==> src/rtl/Vermitypes_pkg.sv <==
// rtl/Vermitypes_pkg.sv - shared Vermicel core types: decoded instruction record and sequencer state
package Vermitypes_pkg;

    typedef struct packed {
        logic has_rd;
        logic is_load;
        logic is_store;
        logic is_trap;
        logic is_mret;
    } instruction_t;

    typedef enum logic [2:0] {
        FETCH     = 3'd0,
        DECODE    = 3'd1,
        EXECUTE   = 3'd2,
        LOAD      = 3'd3,
        STORE     = 3'd4,
        WRITEBACK = 3'd5
    } sequencer_state_t;

    // Width able to hold 0..cycles, never narrower than one bit.
    function automatic int timer_width(input int cycles);
        int w;
        w = $clog2(cycles + 1);
        return (w < 1) ? 1 : w;
    endfunction

endpackage

==> src/rtl/seq_bus_timer.sv <==
// rtl/seq_bus_timer.sv - bus wait counter that flags expiry in the last allowed wait cycle
module seq_bus_timer
    import Vermitypes_pkg::*;
#(
    parameter int TIMEOUT_CYCLES = 255
) (
    input  logic clk,
    input  logic i_clear,
    input  logic i_count_en,
    output logic o_expired
);

    localparam int CW = timer_width(TIMEOUT_CYCLES);
    localparam logic [CW-1:0] LIMIT = (TIMEOUT_CYCLES == 0) ? '0 : CW'(TIMEOUT_CYCLES - 1);

    logic [CW-1:0] r_count;

    always_ff @(posedge clk) begin
        if (i_clear) begin
            r_count <= '0;
        end else if (i_count_en && !o_expired) begin
            r_count <= r_count + 1'b1;
        end
    end

    // A zero limit disables expiry entirely; the counter value is then irrelevant.
    assign o_expired = (TIMEOUT_CYCLES != 0) && i_count_en && (r_count == LIMIT);

endmodule

==> src/rtl/core_sequencer.sv <==
// rtl/core_sequencer.sv - multi-cycle fetch/decode/execute/memory/writeback control FSM
module core_sequencer
    import Vermitypes_pkg::*;
#(
    parameter int TIMEOUT_CYCLES = 255
) (
    input  logic             clk,
    input  logic             reset,
    input  instruction_t     instr,
    input  logic             irq,
    input  logic             bus_ready,
    output logic             bus_valid,
    output logic             bus_fetch,
    output logic             bus_write,
    output logic             fetch_en,
    output logic             decode_en,
    output logic             execute_en,
    output logic             load_en,
    output logic             writeback_en,
    output logic             take_trap,
    output logic             trap_cause_irq,
    output logic             mret_en,
    output logic             bus_fault,
    output sequencer_state_t state
);

    sequencer_state_t r_state;
    sequencer_state_t w_next;
    logic             r_irq_pending;
    logic             r_trap_flag;
    logic             w_bus_state;
    logic             w_count_en;
    logic             w_timer_clear;
    logic             w_expired;
    logic             w_take_trap;
    logic             w_unused_has_rd;

    assign w_unused_has_rd = instr.has_rd;
    assign w_bus_state     = (r_state == FETCH) || (r_state == LOAD) || (r_state == STORE);
    assign w_count_en      = w_bus_state && !bus_ready;
    assign w_take_trap     = r_trap_flag || r_irq_pending;
    assign w_timer_clear   = reset || ((w_next != r_state) &&
                             ((w_next == FETCH) || (w_next == LOAD) || (w_next == STORE)));
    assign state           = r_state;

    seq_bus_timer #(
        .TIMEOUT_CYCLES(TIMEOUT_CYCLES)
    ) u_bus_timer (
        .clk       (clk),
        .i_clear   (w_timer_clear),
        .i_count_en(w_count_en),
        .o_expired (w_expired)
    );

    // Ready wins over expiry in the limit cycle.
    always_comb begin
        w_next = r_state;
        unique case (r_state)
            FETCH:       if (bus_ready) w_next = DECODE; else if (w_expired) w_next = WRITEBACK;
            DECODE:      w_next = EXECUTE;
            EXECUTE:     w_next = instr.is_load ? LOAD : (instr.is_store ? STORE : WRITEBACK);
            LOAD, STORE: if (bus_ready || w_expired) w_next = WRITEBACK;
            WRITEBACK:   w_next = FETCH;
            default:     w_next = FETCH;
        endcase
    end

    always_ff @(posedge clk) begin
        if (reset) begin
            r_state       <= FETCH;
            r_irq_pending <= 1'b0;
            r_trap_flag   <= 1'b0;
        end else begin
            r_state <= w_next;
            if (irq) begin
                r_irq_pending <= 1'b1;
            end else if ((r_state == WRITEBACK) && w_take_trap && !r_trap_flag) begin
                r_irq_pending <= 1'b0;
            end
            if (r_state == WRITEBACK) begin
                r_trap_flag <= 1'b0;
            end else if (((r_state == EXECUTE) && instr.is_trap) || w_expired) begin
                r_trap_flag <= 1'b1;
            end
        end
    end

    always_comb begin
        bus_valid      = 1'b0;
        bus_fetch      = 1'b0;
        bus_write      = 1'b0;
        fetch_en       = 1'b0;
        decode_en      = 1'b0;
        execute_en     = 1'b0;
        load_en        = 1'b0;
        writeback_en   = 1'b0;
        take_trap      = 1'b0;
        trap_cause_irq = 1'b0;
        mret_en        = 1'b0;
        bus_fault      = 1'b0;
        if (!reset) begin
            unique case (r_state)
                FETCH: begin
                    bus_valid = 1'b1;
                    bus_fetch = 1'b1;
                    fetch_en  = bus_ready;
                end
                DECODE:  decode_en  = 1'b1;
                EXECUTE: execute_en = 1'b1;
                LOAD: begin
                    bus_valid = 1'b1;
                    load_en   = bus_ready;
                end
                STORE: begin
                    bus_valid = 1'b1;
                    bus_write = 1'b1;
                end
                WRITEBACK: begin
                    writeback_en   = 1'b1;
                    take_trap      = w_take_trap;
                    trap_cause_irq = !r_trap_flag && r_irq_pending;
                    mret_en        = instr.is_mret && !w_take_trap;
                end
                default: ;
            endcase
            bus_fault = w_expired;
        end
    end

endmodule
==> config.mk <==
export PLATFORM = ihp-sg13g2
export DESIGN_NAME = core_sequencer
export DESIGN_NICKNAME = d
export VERILOG_FILES = /design/src/rtl/Vermitypes_pkg.sv /design/src/rtl/seq_bus_timer.sv /design/src/rtl/core_sequencer.sv
export SDC_FILE = /design/constraint.sdc
export NUM_CORES = 1
export LEC_CHECK = 0
export ABC_CLOCK_PERIOD_IN_PS = 2800
export BUFFER_PORTS_ARGS = -buffer_cell sg13g2_buf_2
export CAP_MARGIN = 25
export CORE_AREA = 25 25 88 91
export CTS_CLUSTER_DIAMETER = 50
export DETAILED_ROUTE_END_ITERATION = 8
export DIE_AREA = 0 0 113 116
export PLACE_DENSITY = 0.7
export SETUP_SLACK_MARGIN = 0.4
export SLEW_MARGIN = 20
export SYNTH_ARGS = -nofsm -noshare
export SYNTH_HDL_FRONTEND = slang
export SYNTH_SLANG_ARGS = --single-unit
==> constraint.sdc <==
create_clock -name clk -period 2.8 [get_ports clk]
set_clock_uncertainty 0.2 [all_clocks]
set_input_delay 0.7 -clock clk [delete_from_list [all_inputs] [get_ports clk]]
set_output_delay 0.7 -clock clk [all_outputs]
set_load 0.01 [all_outputs]
==> impl_metrics.env, run 1 <==
export IMPL_status="finished, final reports clean"
export IMPL_grt_pass1_vias=868
export IMPL_yosys_warnings=1
export IMPL_clk_pin_slew_ns=0.08
export IMPL_synth_cell_types=28
export IMPL_ys_top_cells_by_area="dfrbpq_1, and2_1, mux2_1"
export IMPL_drive_gt1_frac=0.196
export IMPL_slew_violations=0
export IMPL_dieArea_um2=13100
export IMPL_core_area_um2=4010
export IMPL_wire_per_inst_um=21.7
export IMPL_min_from="r_irq_pending$_SDFFE_PP0P_"
export IMPL_required_ns=1.90
export IMPL_wl_metal2_um=1980
export IMPL_p_leak_nw=130
export IMPL_use_metal3=0.0468
export IMPL_grt_pass1_wl_um=5410
export IMPL_io_pins=24
export IMPL_viasPerCell=5.70
export IMPL_grtUsagemetal2=0.109
export IMPL_holdBufCountCts=0
export IMPL_synth_seq_cells=13
export IMPL_route_detailed_drc=0
export IMPL_setup_tns_final_ns=0
export IMPL_period_share=0.778
export IMPL_antenna_cells=0
export IMPL_synth_most_common_cell="nor2_1"
export IMPL_grt_busiest_layer="Metal2"
export IMPL_hpwl_um=2790
export IMPL_yosysTopAreaCell="dfrbpq_1"
export IMPL_setup_viol=0
export IMPL_metal4_length_um=141
export IMPL_taps=0
export IMPL_hold_depth=2
export IMPL_drt_pass1_iter_count=4
export IMPL_antenna_found_initial=0
export IMPL_slowest_stage="nor2_1"
export IMPL_avgSynthCellArea_um2=14.2
export IMPL_start_util=0.426
export IMPL_slowest_delay_ns=0.17
export IMPL_die_w_um=113
export IMPL_r2r_start="state[0]$_SDFF_PP0_"
export IMPL_synthFlopType="dfrbpq_1"
export IMPL_crit_start="reset"
export IMPL_timing_slew_headroom=0.891
export IMPL_synth_common_cells="nor2_1, and2_1, dfrbpq_1"
export IMPL_clock_latency_ns=0.18
export IMPL_area_growth_pct=16.7
export IMPL_fillCellCount=256
export IMPL_cts_sinks=13
export IMPL_cp_start_kind="input pin"
export IMPL_crit_top_cell="buf_2"
export IMPL_drtIter0Drc=89
export IMPL_path_cells="buf_2 > nor2_1 > nand2_1 > nor3_1 > buf_2"
export IMPL_die_y_um=116
export IMPL_rows=17
export IMPL_cap_violations=0
export IMPL_num_vias=901
export IMPL_grt_use_total=0.0374
export IMPL_cts_root_buf="buf_2"
export IMPL_grt_max_degree=9
export IMPL_drt_total_wl_um=3430
export IMPL_critical_path_class="in -> out"
export IMPL_final_nets=168
export IMPL_numCtsBuffers=3
export IMPL_cp_max_fo=6
export IMPL_cts_tree="built"
export IMPL_min_path_type="reg -> reg"
export IMPL_fmax_mhz=459
export IMPL_drv_fanout=0
export IMPL_final_core_util=0.497
export IMPL_htreeDepth=1
export IMPL_metal4_usage=0
export IMPL_grt_ovfl_total=0
export IMPL_syn_area_um2=1710
export IMPL_worst_pin_slew_ns=0.274
export IMPL_cts_resized=0
export IMPL_cts_buffer_depth=2
export IMPL_finalHoldViolations=0
export IMPL_worst_setup_path_end_kind="primary output"
export IMPL_dr_wl_metal3_um=1300
export IMPL_portBuffers=22
export IMPL_synth_top_cell_area_share=0.373
export IMPL_netlist_instances=120
export IMPL_cts_setup_buffers=0
export IMPL_post_route_min_period_ns=2.18
export IMPL_ys_seq_area_frac=0.373
export IMPL_detail_route_antenna_nets=0
export IMPL_ff2ff_path_depth=6
export IMPL_arrival_ns=1.28
export IMPL_power_density_nw_per_um2=193
export IMPL_rsz0062_at_grt="no"
export IMPL_peakVddDrop_v=0.00123
export IMPL_globalplace_congestion=0.476
==> report_power, final <==
| part | switching (mW) | internal [mW] |
|---|---|---|
| Sequential | 0.00537 | 0.258 |
| Clock | 0.0409 | 0.0227 |
| Combinational | 0.0331 | 0.0254 |
| Total | 0.0794 | 0.306 |
==> critical path: cells and delay by family <==
kind | cells | cell delay [ns]
buffers and inverters | 2 | 0.19
AND/OR/NAND/NOR | 3 | 0.38
==> final timing paths <==
check	end	slack, ns
hold reg to reg	r_irq_pending$_SDFFE_PP0P_	0.14
setup / recovery	load_en	0.62
hold / removal	r_irq_pending$_SDFFE_PP0P_	0.14
setup reg to reg	u_bus_timer.r_count[6]$_SDFFE_PP0P_	1.25
==> stage by stage <==
| step | instance area [um2] | total power [mW] | hold WS (ns) | instances | worst slack (ns) |
|---|---|---|---|---|---|
| after floorplan | 1800 | 0.311 | 0.0952 | 132 | 0.779 |
| after global placement | 1960 | 0.325 | 0.111 | 154 | 0.666 |
| after detailed placement | 1960 | 0.328 | 0.118 | 154 | 0.606 |
| after CTS | 1990 | 0.389 | 0.143 | 158 | 0.608 |
| after global routing | 1990 | 0.406 | 0.181 | 158 | 0.550 |
| final | 1990 | 0.385 | 0.141 | 158 | 0.622 |
==> cell families (layout without fill, tap and decap cells) <==
kind of cell           Yosys count  count (layout)  synth area share
multiplexers                     9               9            0.0966
AO/OA/AOI/OAI                   19              19             0.111
flip-flops                      13              13             0.373
buffers and inverters           12              38            0.0637
AND/OR/NAND/NOR                 66              66             0.351
other                            1              13           0.00425
==> per-layer routing <==
metal,part of all wire,vias to the layer above
Metal1,-,479
Metal2,0.58,394
Metal3,0.38,28
Metal4,0.041,0
Metal5,0,-
==> cell usage in the layout, fill, tap and decap left out, drive strengths merged, types with 2 or more instances in the layout <==
cell     n
dfrbpq  13
o21ai    6
nand4    4
and2    16
nand3b   2
nor2    17
nand2    8
inv      8
tiehi   13
a21oi   10
buf     30
nor2b    4
nor3     5
a21o     2
and3     2
nand3    4
mux2     9
==> sequential cells by signal, indices dropped and copies added, names as in the netlist <==
| signal | count |
|---|---|
| state | 3 |
| u_bus_timer.r_count | 8 |
| r_trap_flag | 1 |
| r_irq_pending | 1 |
==> layout make-up <==
type,count,area [um2],area share
repair buffers,27,236,0.118
multi-input cells,94,956,0.480
clock inverters,1,5.44,0.00273
flip-flops and latches,13,637,0.319
inverters,7,38.1,0.0191
tie cells,13,94.3,0.0473
clock buffers,3,27.2,0.0136
(Power assumes the default switching activity.)
==> run 2, diff against run 1 <==
--- a/config.mk
+++ b/config.mk
@@ -5,14 +5,15 @@
 export SDC_FILE = /design/constraint.sdc
 export NUM_CORES = 1
 export LEC_CHECK = 0
-export ABC_CLOCK_PERIOD_IN_PS = 2800
+export ABC_AREA = 1
+export ABC_CLOCK_PERIOD_IN_PS = 2000
 export BUFFER_PORTS_ARGS = -buffer_cell sg13g2_buf_2
 export CAP_MARGIN = 25
 export CORE_AREA = 25 25 88 91
 export CTS_CLUSTER_DIAMETER = 50
 export DETAILED_ROUTE_END_ITERATION = 8
 export DIE_AREA = 0 0 113 116
-export PLACE_DENSITY = 0.7
+export PLACE_DENSITY = 0.71
 export SETUP_SLACK_MARGIN = 0.4
 export SLEW_MARGIN = 20
 export SYNTH_ARGS = -nofsm -noshare
==> constraint.sdc (replaced) <==
create_clock -name clk -period 2 [get_ports clk]
set_clock_uncertainty 0.2 [all_clocks]
set_input_delay 0.5 -clock clk [delete_from_list [all_inputs] [get_ports clk]]
set_output_delay 0.5 -clock clk [all_outputs]
set_load 0.01 [all_outputs]
==> impl_metrics.env, run 2 <==
export IMPL_p_leak_nw=99.6
export IMPL_grt_ovfl_total=0
export IMPL_area_growth_pct=61.7
export IMPL_globalplace_congestion=0.564
export IMPL_largest_reg_flops=8
export IMPL_final_cell_mix="buf_1, buf_2, inv_1, nand2_1, nor2_2"
export IMPL_synth_most_common_cell="nor2_1"
export IMPL_r2r_start="state[2]$_SDFF_PP0_"
export IMPL_critical_path_class="reg -> out"
export IMPL_cap_violations=0
export IMPL_synth_top_cell_area_share=0.379
export IMPL_portBuffers=22
export IMPL_syn_area_um2=1680
export IMPL_worst_pin_slew_ns=0.145
export IMPL_hpwl_um=2800
export IMPL_cts_root_buf="buf_2"
export IMPL_power_density_nw_per_um2=320
export IMPL_rows=17
export IMPL_fmax_mhz=560
export IMPL_slew_violations=0
export IMPL_required_ns=1.30
export IMPL_synth_seq_cells=13
export IMPL_synth_cell_types=20
export IMPL_critPathBufInv=2
export IMPL_finalInstanceArea_um2=2720
export IMPL_holdBufCountCts=0
export IMPL_ys_seq_area_frac=0.379
export IMPL_cp_start_kind="register"
export IMPL_cts_tree="built"
export IMPL_layout_cells_most_common="buf_1"
export IMPL_route_detailed_drc=0
export IMPL_yosysTopAreaCell="dfrbpq_1"
export IMPL_netlist_instances=142
export IMPL_worst_path_dominant_cell_family="simple AND/OR/NAND/NOR gates"
export IMPL_drive_gt1_frac=0.331
export IMPL_finalHoldViolations=0
export IMPL_path_cells="inv_1 > nand3_1 > a21o_1 > nand2_2 > and2_1 > buf_2"
export IMPL_clk_pin_slew_ns=0.10
export IMPL_cp_max_fo=7
export IMPL_timing_slew_headroom=0.942
export IMPL_drt_pass1_iter_count=4
export IMPL_synthFlopType="dfrbpq_1"
export IMPL_avgSynthCellArea_um2=11.8
export IMPL_arrival_ns=1.09
export IMPL_setup_tns_final_ns=0
export IMPL_taps=0
export IMPL_min_from="r_irq_pending$_SDFFE_PP0P_"
export IMPL_grt_pass1_vias=1105
export IMPL_io_pins=24
export IMPL_drv_fanout=0
export IMPL_worst_setup_path_end_kind="primary output"
export IMPL_cts_buffer_depth=2
export IMPL_min_path_type="reg -> reg"
export IMPL_rsz0062_at_grt="yes"
export IMPL_dieArea_um2=13100
export IMPL_antenna_found_initial=0
export IMPL_viasPerCell=5.30
export IMPL_die_y_um=116
export IMPL_die_w_um=113
export IMPL_ys_top_cells_by_area="dfrbpq_1, nor2_1, nand2_1"
export IMPL_largest_register="u_bus_timer.r_count"
export IMPL_placed_area_um2=2010
export IMPL_core_area_um2=4010
export IMPL_antenna_cells=0
export IMPL_post_route_min_period_ns=1.79
export IMPL_slowest_delay_ns=0.24
export IMPL_drtIter0Drc=148
export IMPL_cts_sinks=13
export IMPL_ff2ff_path_depth=14
export IMPL_hold_end="r_irq_pending$_SDFFE_PP0P_"
export IMPL_yosys_warnings=1
export IMPL_grt_max_degree=8
export IMPL_final_nets=246
export IMPL_clock_latency_ns=0.19
export IMPL_htreeDepth=1
export IMPL_synth_common_cells="nor2_1, nand2_1, inv_1"
export IMPL_status="finished, final reports clean"
export IMPL_r2r_end="u_bus_timer.r_count[0]$_SDFFE_PP0P_"
export IMPL_drt_total_wl_um=5190
export IMPL_grt_pass1_wl_um=7080
export IMPL_slowest_stage="dfrbpq_2"
export IMPL_grt_use_total=0.0482
export IMPL_peakVddDrop_v=0.00435
export IMPL_period_share=0.893
export IMPL_start_util=0.419
export IMPL_detail_route_antenna_nets=0
export IMPL_wire_per_inst_um=22.0
export IMPL_num_vias=1250
export IMPL_hold_depth=2
export IMPL_fin_hold_ws_ns=0.135
export IMPL_setup_viol=0
export IMPL_ff2ff_setup_slack_ns=0.33
export IMPL_numCtsBuffers=3
==> run 2: logic make-up after synthesis <==
group,share of synthesized area
XOR/XNOR,0.0518
AND/OR/NAND/NOR,0.390
AO/OA/AOI/OAI,0.0810
other,0.00432
flip-flops,0.379
buffers and inverters,0.0940
==> run 2: where the power goes <==
| group | internal, mW | switching [mW] |
|---|---|---|
| sequential | 0.391 | 0.0184 |
| clock | 0.0319 | 0.0593 |
| combinational | 0.166 | 0.203 |
==> run 2: stage by stage <==
step	total power, mW	worst slack, ns	util	cells
finish	0.870	0.215	0.677	236
global route	0.917	0.142	0.677	236
CTS	0.808	0.318	0.624	213
detailed placement	0.635	0.107	0.502	178
global placement	0.626	0.142	0.502	178
floorplan	0.564	0.351	-	154
==> run 2: cell type report <==
class,count,area [um2]
multi-input cells,101,998
repair buffers,79,778
clock buffers,3,27.2
flip-flops and latches,13,642
fillers,199,1290
clock inverters,1,5.44
tie cells,13,94.3
inverters,26,171
==> run 2: how the worst max path moves through the flow <==
stage,startpoint,endpoint,slack [ns],depth (start not counted)
global route,state[1]$_SDFF_PP0_,bus_fault,0.14,6
CTS,bus_ready,bus_fault,0.32,7
floorplan,bus_ready,u_bus_timer.r_count[0]$_SDFFE_PP0P_,0.35,13
finish,state[1]$_SDFF_PP0_,bus_fault,0.21,6
detailed placement,bus_ready,u_bus_timer.r_count[1]$_SDFFE_PP0P_,0.11,14
global placement,bus_ready,u_bus_timer.r_count[7]$_SDFFE_PP0P_,0.14,14
==> run 2: repair_timing <==
item,in CTS,in global routing
cloned,0,0
setup buffers,31,23
hold endpoints to repair,0,0
resized for setup,36,15
pin swaps,13,14
setup endpoints to repair,18,20
==> run 2: worst reg2reg max path: cells and delay by family, from the launching register on <==
family                 cells  stage delay [ns]
buffers and inverters      3             0.23
AND/OR/NAND/NOR           11             0.87
flip-flops                 1             0.24
==> run 2: layer usage <==
metal | global-route usage | routed length (um) | up-vias
Metal1 | - | - | 621
Metal2 | 0.135 | 2830 | 550
Metal3 | 0.0613 | 1830 | 79
Metal4 | 0.00422 | 526 | 0
Metal5 | 0 | 0 | -
